File: config.mk
export PLATFORM = asap7
export DESIGN_NAME = load_store_unit
export DESIGN_NICKNAME = d
export VERILOG_FILES = /design/src/rtl/load_store_unit.sv
export SDC_FILE = /design/constraint.sdc
export NUM_CORES = 1
export LEC_CHECK = 0
export ABC_CLOCK_PERIOD_IN_PS = 220
export BUFFER_PORTS_ARGS = -buffer_cell BUFx2_ASAP7_75t_R
export CAP_MARGIN = 20
export CELL_PAD_IN_SITES_DETAIL_PLACEMENT = 2
export CELL_PAD_IN_SITES_GLOBAL_PLACEMENT = 2
export CORE_MARGIN = 2
export CORE_UTILIZATION = 29
export CORNER = BC
export CTS_BUF_LIST = BUFx4_ASAP7_75t_R
export CTS_CLUSTER_DIAMETER = 40
export DETAILED_ROUTE_END_ITERATION = 8
export MAX_ROUTING_LAYER = M5
export PLACE_DENSITY_LB_ADDON = 0.1
export SYNTH_ARGS = -nofsm -noshare
export SYNTH_HDL_FRONTEND = slang
export SYNTH_SLANG_ARGS = --single-unit
export TNS_END_PERCENT = 10
File: constraint.sdc
# times in ps, capacitances in fF
create_clock -name clk -period 220 [get_ports clk]
set_input_delay 44 -clock clk [delete_from_list [all_inputs] [get_ports clk]]
set_output_delay 44 -clock clk [all_outputs]
set_load 0.5 [all_outputs]
File: src/rtl/load_store_unit.sv
// Load/store unit: one outstanding RV32I load, store or fence_i against a single-cycle data memory.
// Define LSU_MISALIGN_TRAP_EN to reject misaligned halfword/word accesses instead of forcing alignment.
module load_store_unit #(
    parameter int ADDR_W = 14
) (
    input  logic              clk,
    input  logic              i_rst,
    input  logic              i_valid,
    input  logic [1:0]        i_kind,
    input  logic [2:0]        i_funct3,
    input  logic [31:0]       i_addr,
    input  logic [31:0]       i_wdata,
    output logic              o_busy,
    output logic              o_done,
    output logic [31:0]       o_rdata,
    output logic              o_misaligned,
    output logic              o_dm_ren,
    output logic              o_dm_wen,
    output logic [3:0]        o_dm_ben,
    output logic [ADDR_W-1:0] o_dm_addr,
    output logic [31:0]       o_dm_wdata,
    input  logic [31:0]       i_dm_rdata,
    output logic              o_fence_i,
    input  logic              i_mem_ready
);
    typedef enum logic [1:0] {IDLE, REQ, RESP, FENCE_WAIT} state_t;

    localparam logic [1:0] K_LOAD  = 2'b00;
    localparam logic [1:0] K_STORE = 2'b01;
    localparam logic [1:0] K_FENCE = 2'b10;
    localparam logic [1:0] K_NOP   = 2'b11;

    state_t            state;
    logic [1:0]        kind_q;
    logic [2:0]        f3_q;
    logic [ADDR_W+1:0] addr_q;
    logic [31:0]       wdata_q;
    logic              fw_second;
    logic [1:0]        ofs;
    logic [3:0]        ben;
    logic              issue;
    logic              f3_ok;
    logic              align_bad;
    logic              reject;
    logic              unused_addr_hi;

    assign unused_addr_hi = ^i_addr[31:ADDR_W+2];

    assign f3_ok  = (i_funct3 == 3'b000) || (i_funct3 == 3'b001) || (i_funct3 == 3'b010) ||
                    (i_funct3 == 3'b100) || (i_funct3 == 3'b101);
`ifdef LSU_MISALIGN_TRAP_EN
    assign align_bad = ((i_funct3[1:0] == 2'b01) && i_addr[0]) ||
                       ((i_funct3[1:0] == 2'b10) && (i_addr[1:0] != 2'b00));
`else
    assign align_bad = 1'b0;
`endif
    assign reject = ((i_kind == K_LOAD) || (i_kind == K_STORE)) && (!f3_ok || align_bad);

    // Lane offset with the low bits a halfword/word ignores forced to zero.
    always_comb begin
        case (f3_q[1:0])
            2'b00:   ofs = addr_q[1:0];
            2'b01:   ofs = {addr_q[1], 1'b0};
            default: ofs = 2'b00;
        endcase
    end

    always_comb begin
        case (f3_q[1:0])
            2'b00:   begin ben = 4'b0001 << ofs;                    o_dm_wdata = {4{wdata_q[7:0]}};  end
            2'b01:   begin ben = ofs[1] ? 4'b1100 : 4'b0011;        o_dm_wdata = {2{wdata_q[15:0]}}; end
            default: begin ben = 4'b1111;                           o_dm_wdata = wdata_q;            end
        endcase
    end

    function automatic logic [31:0] extract(input logic [2:0] f3, input logic [1:0] lo,
                                            input logic [31:0] w);
        logic [31:0] sh;
        sh = w >> {lo, 3'b000};
        case (f3)
            3'b000:  return {{24{sh[7]}}, sh[7:0]};
            3'b001:  return {{16{sh[15]}}, sh[15:0]};
            3'b100:  return {24'h0, sh[7:0]};
            3'b101:  return {16'h0, sh[15:0]};
            default: return w;
        endcase
    endfunction

    // Strobes are combinational on i_mem_ready so a request issues in the very cycle memory is ready.
    assign issue      = (state == REQ) && i_mem_ready;
    assign o_dm_ren   = issue && (kind_q == K_LOAD);
    assign o_dm_wen   = issue && (kind_q == K_STORE);
    assign o_fence_i  = issue && (kind_q == K_FENCE);
    assign o_dm_ben   = (o_dm_ren || o_dm_wen) ? ben : 4'b0000;
    assign o_dm_addr  = addr_q[ADDR_W+1:2];
    assign o_busy     = (state != IDLE);

    always_ff @(posedge clk) begin
        if (i_rst) begin
            state        <= IDLE;
            o_done       <= 1'b0;
            o_misaligned <= 1'b0;
            o_rdata      <= 32'h0;
            fw_second    <= 1'b0;
            kind_q       <= K_NOP;
            f3_q         <= 3'b000;
            addr_q       <= '0;
            wdata_q      <= 32'h0;
        end else begin
            o_done       <= 1'b0;
            o_misaligned <= 1'b0;
            case (state)
                IDLE: if (i_valid) begin
                    kind_q  <= i_kind;
                    f3_q    <= i_funct3;
                    addr_q  <= i_addr[ADDR_W+1:0];
                    wdata_q <= i_wdata;
                    if (reject || i_kind == K_NOP) begin
                        o_done       <= 1'b1;
                        o_misaligned <= reject;
                    end else begin
                        state <= REQ;
                    end
                end
                REQ: if (i_mem_ready) begin
                    case (kind_q)
                        K_LOAD:  state <= RESP;
                        K_STORE: begin state <= IDLE; o_done <= 1'b1; end
                        K_FENCE: begin state <= FENCE_WAIT; fw_second <= 1'b0; end
                        default: state <= IDLE;
                    endcase
                end
                RESP: begin
                    o_rdata <= extract(f3_q, ofs, i_dm_rdata);
                    o_done  <= 1'b1;
                    state   <= IDLE;
                end
                FENCE_WAIT: begin
                    fw_second <= 1'b1;
                    if (fw_second && i_mem_ready) begin
                        state  <= IDLE;
                        o_done <= 1'b1;
                    end
                end
                default: state <= IDLE;
            endcase
        end
    end
endmodule

# [Word level (Yosys, flattened, before mapping)]
# Index checks and enable logic that the tools add are counted.
[word_totals] regBits=90 input_bits=105 output_inout_bits=88
[classes] shift=2 bitwise_logic=3 n_reduce_logical=26 n_eq_ne=20 mux=21
[op_table] op="$pmux 32 s4" n=1
[op_table] op="$pmux 32 s2" n=1
[op_table] op="$shr 32x5->16" n=1
[op_table] op="$eq 3x3->1 const B" n=4
[op_table] op="$eq 2x1->1 const B" n=4
[op_table] op="$eq 2x2->1 const B" n=4
[op_table] op="$logic_not 2->1" n=4
[op_table] op="$mux 2" n=4
[op_table] op="$mux 4" n=2
[op_table] op="$ne 2x2->1 const B" n=4
[op_table] op="$pmux 2 s2" n=2
[op_table] op="$pmux 2 s4" n=1
[op_table] op="$pmux 4 s2" n=1
[op_table] op="$logic_or 1x1->1" n=7
[op_table] op="$mux 1" n=7
[op_table] op="$eq 3x1->1 const B" n=2
[op_table] op="$logic_and 1x1->1" n=6
[op_table] op="$logic_not 3->1" n=2
[op_table] op="$pmux 1 s4" n=1
[op_table] op="$reduce_and 4->1" n=1
[op_table] op="$reduce_bool 2->1" n=2
[op_table] op="$reduce_or 4->1" n=1
[op_table] op="$shl 1x2->4 const A" n=1
[op_table] op="$eq 3x2->1 const B" n=1
[op_table] op="6 further kinds" n=8

# [Longest topological paths before layout]
# Gate-level depths: netlist (run 1).
[logic_depth] word_depth=11 depth_mapped=7 depth_no_buf=5

# [Worst setup path before layout (run 1)]
# Ideal clock, no wire load.
[synth_path] path_kind="register -> output" startpoint="register f3_q[1]" endpoint="output o_dm_wdata[14]" stages_incl_launch_ff=7 path_slack_ps=0.8 arrival_time_ps=175.2 path_buffers=3 path_cell_list="DFFHQNx1 -> BUFx2 -> BUFx2 -> NAND2x1 -> BUFx2 -> NAND2x1 -> OA21x2"
[synth_via] elab_chain_cells=2 elab_cells_between_ends=3 cone_classes="1 x eq/ne; 1 x mux; 1 x reduce/logical"
[synth_rtl] element="start, declared" line_no="35" rtl="logic [2:0] f3_q;"
[synth_rtl] element="start signal, assigned" line_no="115" rtl="f3_q <= i_funct3;"
[synth_rtl] element="$eq 2x1->1 / $logic_not 2->1 (equally long branches)" line_no="69" rtl="case (f3_q[1:0])"
[synth_rtl] element="$pmux 32 s2 *" line_no="69"
[synth_rtl] element="end, declared" line_no="21" rtl="output logic [31:0] o_dm_wdata,"
# Every way passes the cells marked *; elsewhere a longest branch is shown, timed or not.

# [Worst setup path after layout (run 1)]
[layout_path] startpoint="register f3_q[1]" endpoint="output o_dm_ben[0]"
[layout_via] elab_chain_cells=5 elab_cells_between_ends=7 cone_classes="1 x eq/ne; 1 x shift; 4 x mux; 1 x reduce/logical"
[layout_rtl] element="$eq 2x1->1 / $logic_not 2->1 (equally long branches)" line_no="61, 69"
[layout_rtl] element="$pmux 2 s2" line_no="61" rtl="case (f3_q[1:0])"
[layout_rtl] element="$mux 4 / $shl 1x2->4 (equally long branches)" line_no="71, 70"
[layout_rtl] element="$pmux 4 s2 *" line_no="69"
[layout_rtl] element="$mux 4 *" line_no="94" rtl="assign o_dm_ben = (o_dm_ren || o_dm_wen) ? ben : 4'b0000;"
[layout_rtl] element="end, declared" line_no="19" rtl="output logic [3:0] o_dm_ben,"
# Marked as above.

==> results of run 1 <==
-- report_power, final --
group          internal, mW  switching (mW)  leakage [nW]
clock                 0.117           0.242          1.09
sequential            0.655          0.0333          14.7
combinational         0.235           0.198          42.6
-- flip-flops by register name, summed over array words and instances (netlist names) --
signal,cells
wdata_q,32
f3_q,3
fw_second,1
o_misaligned,1
o_rdata,32
kind_q,2
addr_q,16
o_done,1
state,2
-- layout make-up --
class	count	area (um2)	share of cell area [%]
Multi-Input combinational cell	357	37.44	41.86
Clock buffer	9	0.9185	1.027
Inverter	79	3.587	4.010
Sequential cell	90	26.29	29.39
Tap cell	114	3.324	3.717
Clock inverter	7	0.5686	0.6358
Timing Repair Buffer	214	17.31	19.35
-- per-stage QoR --
step,hold slack [ps],cells
2_1_floorplan,40.51,595
3_3_place_gp,42.28,839
3_5_place_dp,42.12,839
4_1_cts,7.221,862
5_1_grt,6.799,870
6_report,10.25,870
-- worst max-delay path, delay by kind of cell (launching register included) --
family                 cells  cell delay [ps]
buffers and inverters      4               60
AND/OR/NAND/NOR            2               37
flip-flops                 1               48
-- path summary, 6_finish.rpt --
kind                    start      endpoint  slack [ps]  cells past startpoint
setup / recovery      f3_q[1]   o_dm_ben[0]         -20                      6
hold / removal      i_kind[1]  o_misaligned          10                      3
setup reg to reg      f3_q[0]   o_rdata[24]           8                      6
hold reg to reg   o_rdata[15]   o_rdata[15]          43                      1
-- layer usage --
| layer | up-vias | track usage, % | share of wire [%] |
|---|---|---|---|
| M1 | 2319 | - | - |
| M4 | 109 | 3.297 | 9.5 |
| M3 | 310 | 13.46 | 46 |
| M2 | 3182 | 14.27 | 39 |
| M6 | 0 | - | 0 |
| M7 | - | - | 0 |
| M5 | 0 | 2.761 | 5.7 |
-- layout by cell type (no fill, tap or decap), types with 4 or more instances in the layout --
cell type  synthesis  layout
NAND2x2            1      13
BUFx3              3      35
AND2x2            29      29
AOI221x1           8       8
AO21x1            31      31
NOR2x1             5       5
OR3x1              7       7
INVx2              2       4
INVx4              2       4
BUFx2             63     167
OAI21x1            5       5
NAND2x1           84      72
OA211x2           70      70
OA21x2            62      62
INVx1             75      75
BUFx6f             3       9
BUFx4              0       9
AND3x1            21      21
DFFHQNx1          90      87
AO221x1           11      11
AND4x1             8       7
-- cells by family (layout without fill, tap and decap cells) --
group	Yosys count	in the layout	share of synthesized area, %
AO/OA/AOI/OAI	199	199	31.62
AND/OR/NAND/NOR	158	158	19.50
buffers and inverters	148	309	12.34
flip-flops	90	90	36.53
-- timing repair --
action                                  4_1_cts  5_1_grt
endpoints found under the setup margin       31       30
gates resized for setup                      20       19
setup buffers                                 7        6
cloned                                        0        3
pin swaps                                     0        3
hold endpoints to repair                      0        0
==> flow_metrics.env, run 1 <==
export IMPL_violations="negative setup slack"
export IMPL_maxSlewHeadroom_pct=68.11
export IMPL_postLayoutCoreUtil_pct=37.11
export IMPL_place_hpwl_um=1749
export IMPL_hold_violations=0
export IMPL_power_mw=1.480
export IMPL_outcome="finished, violations left"
export IMPL_clkTransAtPathRegs_ps=23
export IMPL_io_pins=193
export IMPL_synth_area_leader_cell="DFFHQNx1"
export IMPL_tightestPinTransition_ps=102.0
export IMPL_vias=5920
export IMPL_clkLatencyLatePin_ps=50
export IMPL_track_usage_pct=8.977
export IMPL_cp_arrival_ps=196
export IMPL_yosys_most_used_dff="DFFHQNx1"
export IMPL_skew_ps=3.924
export IMPL_grt_max_degree=77
export IMPL_h_tree_depth=3
export IMPL_cp_data_required_time_ps=176
export IMPL_drt_m2_wl_um=908
export IMPL_setup_violations=30
export IMPL_synthTopCellsByArea="DFFHQNx1 37%, OA211x2 11%, NAND2x1 10%"
export IMPL_powerDensity_mw_per_mm2=16540
export IMPL_vias_per_cell=6.805
export IMPL_synthToLayoutAreaGrowth_pct=24.50
export IMPL_grt_pass1_wl_um=3353
export IMPL_m3WireLength_um=1080
export IMPL_worstPathCellList="INVx2, BUFx3, OR3x1, BUFx6f, AND3x1, BUFx2"
export IMPL_critPathKind="reg -> out"
export IMPL_netlist_instances=595
export IMPL_cp_start_kind="flip-flop"
export IMPL_hold_class="in -> reg"
export IMPL_ys_ff_latch=90
export IMPL_fin_ws_ps=-19.68
export IMPL_die_h_um=19.74
export IMPL_clk_path_buf_depth=2
export IMPL_dpl_cell_area_um2=85.06
export IMPL_synth_top_area_share_pct=36.53
export IMPL_dp_slack_ps=13.27
export IMPL_first_pass_iters=4
export IMPL_core_rowCount=57
export IMPL_drv_slew=0
export IMPL_final_area_um2=89.43
export IMPL_dr_first_iter_drc_count=169
export IMPL_finalCriticalPeriod_ps=239.7
export IMPL_grt_ovfl_total=0
export IMPL_cts_tree="built"
export IMPL_cts_sinks=90
export IMPL_core_area_um2=241.0
export IMPL_critPathMaxStageDelay_ps=48
export IMPL_hold_buffers=0
export IMPL_slowest_stage="DFFHQNx1"
export IMPL_ys_async_sr_fraction_pct=0
export IMPL_numCtsBuffers=9
export IMPL_gp_congestion=0.5813
export IMPL_dieArea_um2=389.6
export IMPL_cp_max_fo=4
export IMPL_yosysWarnings=1
export IMPL_synth_area_um2=71.84
export IMPL_p_leak_nw=58.38
export IMPL_yosysMostFrequentCell="DFFHQNx1"
export IMPL_cap_violations=0
export IMPL_drt_total_wl_um=2345
export IMPL_nets=856
export IMPL_setup_tns_ps=-374.9
export IMPL_portBuffers=176
export IMPL_fmax_ghz=4.172
export IMPL_drive_above_1_share_pct=54.89
export IMPL_synthTopCellsByCount="90 x DFFHQNx1, 84 x NAND2x1, 75 x INVx1"
export IMPL_avgSynthCellArea_um2=0.1207
export IMPL_yosysSeqAreaShare_pct=36.53
export IMPL_ir_drop_v=0.004827
export IMPL_drtAntennaViolNets=0
export IMPL_critPathCaptureType="output pin"
export IMPL_fillers=1557
export IMPL_grt_pass1_vias=5854
export IMPL_synth_cell_type_count=28
export IMPL_wl_m4_um=223
export IMPL_drc=0
export IMPL_diodes=0
export IMPL_grt_setup_unrepaired="true"
export IMPL_initial_core_util_pct=29.81
export IMPL_syn_nets=700
export IMPL_period_share_pct=108.9
export IMPL_cts_root_buf="BUFx4"
export IMPL_die_x_um=19.74
export IMPL_avgRoutedWirePerCell_um=2.695
Power figures use the tool's default switching activity.
==> inputs of run 2 (changes only) <==
--- a/config.mk
+++ b/config.mk
@@ -5,13 +5,13 @@
 export SDC_FILE = /design/constraint.sdc
 export NUM_CORES = 1
 export LEC_CHECK = 0
-export ABC_CLOCK_PERIOD_IN_PS = 220
+export ABC_CLOCK_PERIOD_IN_PS = 270
 export BUFFER_PORTS_ARGS = -buffer_cell BUFx2_ASAP7_75t_R
 export CAP_MARGIN = 20
 export CELL_PAD_IN_SITES_DETAIL_PLACEMENT = 2
 export CELL_PAD_IN_SITES_GLOBAL_PLACEMENT = 2
 export CORE_MARGIN = 2
-export CORE_UTILIZATION = 29
+export CORE_UTILIZATION = 32
 export CORNER = BC
 export CTS_BUF_LIST = BUFx4_ASAP7_75t_R
 export CTS_CLUSTER_DIAMETER = 40
@@ -21,4 +21,3 @@
 export SYNTH_ARGS = -nofsm -noshare
 export SYNTH_HDL_FRONTEND = slang
 export SYNTH_SLANG_ARGS = --single-unit
-export TNS_END_PERCENT = 10
==> constraint.sdc (replaced) <==
# times in ps, capacitances in fF
create_clock -name clk -period 270 [get_ports clk]
set_input_delay 54 -clock clk [delete_from_list [all_inputs] [get_ports clk]]
set_output_delay 54 -clock clk [all_outputs]
set_load 0.5 [all_outputs]
==> flow_metrics.env, run 2 (synthesis gave the netlist of run 1 again) <==
export IMPL_cp_arrival_ps=211
export IMPL_dpl_cell_area_um2=84.01
export IMPL_portBuffers=176
export IMPL_drv_slew=0
export IMPL_final_cell_mix="176 x BUFx2, 89 x DFFHQNx1, 84 x NAND2x1, 75 x INVx1, 70 x OA211x2"
export IMPL_m3WireLength_um=1013
export IMPL_wl_m4_um=240
export IMPL_h_tree_depth=3
export IMPL_gp_congestion=0.6018
export IMPL_critPathCaptureType="output pin"
export IMPL_powerDensity_mw_per_mm2=13600
export IMPL_final_area_um2=85.80
export IMPL_period_share_pct=98.02
export IMPL_nets=836
export IMPL_cts_sinks=90
export IMPL_drt_total_wl_um=2243
export IMPL_hold_class="in -> reg"
export IMPL_dr_first_iter_drc_count=119
export IMPL_cts_root_buf="BUFx4"
export IMPL_cts_tree="built"
export IMPL_die_h_um=18.98
export IMPL_clk_path_buf_depth=2
export IMPL_drtAntennaViolNets=0
export IMPL_finalCriticalPeriod_ps=264.7
export IMPL_synthToLayoutAreaGrowth_pct=19.44
export IMPL_hold_ws_ps=20.63
export IMPL_grt_pass1_vias=5795
export IMPL_holdPathStages=3
export IMPL_dieArea_um2=360.3
export IMPL_hold_buffers=0
export IMPL_diodes=0
export IMPL_core_rowCount=54
export IMPL_critPathKind="reg -> out"
export IMPL_track_usage_pct=9.510
export IMPL_avgRoutedWirePerCell_um=2.661
export IMPL_final_common_cell="BUFx2"
export IMPL_cp_data_required_time_ps=216
export IMPL_clkLatencyLatePin_ps=48
export IMPL_skew_ps=3.238
export IMPL_tightestPinTransition_ps=106.6
export IMPL_drc=0
export IMPL_io_pins=193
export IMPL_maxSlewHeadroom_pct=66.68
export IMPL_grt_ovfl_total=0
export IMPL_r2r_cells=6
export IMPL_fmax_ghz=3.778
export IMPL_ir_drop_v=0.003952
export IMPL_core_area_um2=217.3
export IMPL_grt_pass1_wl_um=3313
export IMPL_clkTransAtPathRegs_ps=22
export IMPL_die_x_um=18.98
export IMPL_dp_slack_ps=38.62
export IMPL_initial_core_util_pct=33.06
export IMPL_hold_violations=0
export IMPL_vias=5835
export IMPL_fin_ws_ps=5.342
export IMPL_vias_per_cell=6.922
export IMPL_power_mw=1.167
export IMPL_place_hpwl_um=1737
export IMPL_setup_violations=0
export IMPL_outcome="complete, no violations"
export IMPL_grt_setup_unrepaired="true"
export IMPL_grt_max_degree=53
export IMPL_drive_above_1_share_pct=51.56
export IMPL_p_leak_nw=54.50
export IMPL_drt_m2_wl_um=846
export IMPL_cap_violations=0
export IMPL_first_pass_iters=4
export IMPL_cp_max_fo=16
export IMPL_top_regs="o_rdata x32, wdata_q x32, addr_q x16"
export IMPL_cp_start_kind="flip-flop"
export IMPL_numCtsBuffers=9
-- run 2: cell count changes in the layout (fill, tap and decap cells not counted), moves of 2 or more --
cell and delta:
BUFx6f -7, DFFHQNx1 +2, NAND2x1 +12, DFFHQNx2 -2, BUFx2 +9, NAND2x2 -12, BUFx3 -20
-- run 2: final timing paths --
path               from        endpoint  slack [ps]
min reg2reg  o_rdata[9]      o_rdata[9]          43
max reg2reg     f3_q[1]     o_rdata[31]          36
min           i_kind[1]    o_misaligned          21
max             f3_q[1]  o_dm_wdata[13]           5
-- run 2: what timing repair did --
action / 4_1_cts / 5_1_grt
resized for setup: 2 / 2
setup endpoints to repair: 18 / 20
setup buffers: 0 / 3
-- run 2: stage by stage --
step	TNS, ps	std cells	util [%]
3_3_place_gp	0	825	38.66
2_1_floorplan	0	595	-
4_1_cts	-24.53	840	39.33
3_5_place_dp	0	825	38.66
6_report	0	843	39.49
5_1_grt	-39.75	843	39.49
-- run 2: metal layers --
metal | up-vias | global-route usage, % | part of all wire [%]
M2 | 3158 | 14.52 | 38
M7 | - | - | 0
M3 | 297 | 14.05 | 45
M1 | 2278 | - | -
M5 | 0 | 3.252 | 6.4
M6 | 0 | - | 0
M4 | 102 | 4.055 | 11
-- run 2: where the power goes --
group	total, mW	internal, mW	switching, mW
registers	0.560	0.534	0.0259
logic	0.320	0.169	0.151
clock network	0.287	0.0998	0.188
-- run 2: final cells by class --
type	count	area [um2]
Multi-Input combinational cell	357	36.73
Tap cell	108	3.149
Sequential cell	90	26.26
Timing Repair Buffer	194	14.64
Clock inverter	5	0.4082
Inverter	79	3.601
Fill cell	1400	131.5
Clock buffer	10	1.021
-- run 2: worst max-delay path: stages (launching register included) --
cell	delay (ps)
DFFHQNx1	44
BUFx3	23
NAND2x1	48
OA21x2	29
BUFx2	14
==> inputs of run 3 (changes only) <==
--- a/config.mk
+++ b/config.mk
@@ -5,17 +5,17 @@
 export SDC_FILE = /design/constraint.sdc
 export NUM_CORES = 1
 export LEC_CHECK = 0
-export ABC_CLOCK_PERIOD_IN_PS = 270
-export BUFFER_PORTS_ARGS = -buffer_cell BUFx2_ASAP7_75t_R
+export ABC_CLOCK_PERIOD_IN_PS = 290
 export CAP_MARGIN = 20
 export CELL_PAD_IN_SITES_DETAIL_PLACEMENT = 2
 export CELL_PAD_IN_SITES_GLOBAL_PLACEMENT = 2
 export CORE_MARGIN = 2
-export CORE_UTILIZATION = 32
+export CORE_UTILIZATION = 39
 export CORNER = BC
 export CTS_BUF_LIST = BUFx4_ASAP7_75t_R
 export CTS_CLUSTER_DIAMETER = 40
 export DETAILED_ROUTE_END_ITERATION = 8
+export DONT_BUFFER_PORTS = 1
 export MAX_ROUTING_LAYER = M5
 export PLACE_DENSITY_LB_ADDON = 0.1
 export SYNTH_ARGS = -nofsm -noshare
==> constraint.sdc (replaced) <==
# times in ps, capacitances in fF
create_clock -name clk -period 290 [get_ports clk]
set_input_delay 58 -clock clk [delete_from_list [all_inputs] [get_ports clk]]
set_output_delay 58 -clock clk [all_outputs]
set_load 0.5 [all_outputs]
==> flow_metrics.env, run 3 (synthesis gave the netlist of run 1 again) <==
export IMPL_outcome="complete, no violations"
export IMPL_die_h_um=17.57
export IMPL_vias=5123
export IMPL_numCtsBuffers=9
export IMPL_grt_ovfl_total=0
export IMPL_drt_m2_wl_um=700
export IMPL_tightestPinTransition_ps=117.3
export IMPL_powerDensity_mw_per_mm2=14040
export IMPL_gp_congestion=0.6035
export IMPL_core_rowCount=49
export IMPL_p_leak_nw=45.34
export IMPL_m3WireLength_um=845
export IMPL_maxSlewHeadroom_pct=63.34
export IMPL_dr_first_iter_drc_count=138
export IMPL_power_mw=1.024
export IMPL_drtAntennaViolNets=0
export IMPL_vias_per_cell=7.798
export IMPL_track_usage_pct=10.08
export IMPL_period_share_pct=95.62
export IMPL_grt_pass1_wl_um=2925
export IMPL_fmax_ghz=3.606
export IMPL_cts_sinks=90
export IMPL_setup_violations=0
export IMPL_h_tree_depth=3
export IMPL_cp_data_required_time_ps=232
export IMPL_use_m3_pct=14.06
export IMPL_skew_ps=3.601
export IMPL_synthToLayoutAreaGrowth_pct=1.522
export IMPL_grt_pass1_vias=5014
export IMPL_final_common_cell="DFFHQNx1"
export IMPL_hold_class="in -> reg"
export IMPL_cp_start_kind="flip-flop"
export IMPL_setup_tns_ps=0
export IMPL_cap_violations=0
export IMPL_drt_total_wl_um=2027
export IMPL_dieArea_um2=308.7
export IMPL_clkTransAtPathRegs_ps=23
export IMPL_drive_above_1_share_pct=36.31
export IMPL_die_x_um=17.57
export IMPL_clk_path_buf_depth=2
export IMPL_initial_core_util_pct=40.22
export IMPL_core_area_um2=178.6
export IMPL_first_pass_iters=4
export IMPL_critPathCaptureType="output pin"
export IMPL_ir_drop_v=0.003762
export IMPL_nets=659
export IMPL_cp_arrival_ps=219
export IMPL_drv_slew=0
export IMPL_postLayoutCoreUtil_pct=40.83
export IMPL_portBuffers=0
export IMPL_fillers=1100
export IMPL_final_cell_mix="90 x DFFHQNx1, 83 x NAND2x1, 75 x INVx1, 70 x OA211x2, 62 x OA21x2"
export IMPL_grt_setup_unrepaired="false"
export IMPL_hold_violations=0
export IMPL_cp_max_fo=23
export IMPL_avgRoutedWirePerCell_um=3.085
export IMPL_wl_m4_um=302
export IMPL_top_regs="o_rdata x32, wdata_q x32, addr_q x16"
export IMPL_busiest_layer="M2"
export IMPL_drc=0
export IMPL_diodes=0
export IMPL_clkLatencyLatePin_ps=49
export IMPL_cts_root_buf="BUFx4"
export IMPL_grt_use_m4_pct=5.583
export IMPL_io_pins=193
export IMPL_critPathKind="reg -> out"
export IMPL_use_m2_pct=14.46
export IMPL_place_hpwl_um=1556
export IMPL_grt_max_degree=59
export IMPL_cts_tree="built"
export IMPL_finalCriticalPeriod_ps=277.3
## run 3: cell types whose count changed in the layout (fill, tap and decap cells not counted), sizes merged
cell,delta
BUF,-178
CKINVDC,+2
## run 3: worst paths after layout
check	depth (start not counted)	end	from	slack, ps
max	4	o_dm_ben[0]	f3_q[0]	13
min reg2reg	1	o_rdata[13]	o_rdata[13]	43
min	1	o_rdata[10]	i_rst	3
max reg2reg	5	o_rdata[18]	f3_q[0]	65
## run 3: stage by stage
stage / worst slack [ps] / std cells / instance area, um2 / hold WS [ps]
finish: 12.72 / 657 / 72.93 / 2.578
floorplan: 56.78 / 595 / 71.84 / 40.51
global placement: 62.98 / 638 / 70.68 / 42.12
global route: 0.4130 / 657 / 72.93 / 0.3000
detailed placement: 60.78 / 638 / 70.68 / 41.66
CTS: 2.730 / 656 / 72.80 / 0.6185
## run 3: routing by layer
layer	part of all wire (%)	vias up
M2	35	2749
M6	0	0
M7	0	-
M4	15	106
M3	42	343
M1	-	1925
M5	8.8	0
## run 3: cell type report
cell class	instances	area (um2)	area share, %
well taps	98	2.858	3.918
repair buffers	17	1.502	2.059
multi-input cells	357	36.79	50.44
flip-flops and latches	90	26.24	35.99
clock buffers	9	0.9185	1.259
clock inverters	7	1.050	1.439
inverters	79	3.572	4.898
## run 3: report_power, final
part / total (mW) / internal, mW / switching, mW
registers: 0.522 / 0.497 / 0.0253
logic: 0.223 / 0.109 / 0.114
clock network: 0.278 / 0.0919 / 0.186
## run 3: repair_timing
item,4_1_cts,5_1_grt
hold buffers,2,1
endpoints found under the hold margin,1,2
endpoints found under the setup margin,0,8
gates resized for setup,0,1
setup buffers,0,0
## run 3: critical path, stage by stage (launching register included)
cell	delay, ps
DFFHQNx1	56
INVx2	37
OR3x1	32
BUFx3	24
AND3x1	17
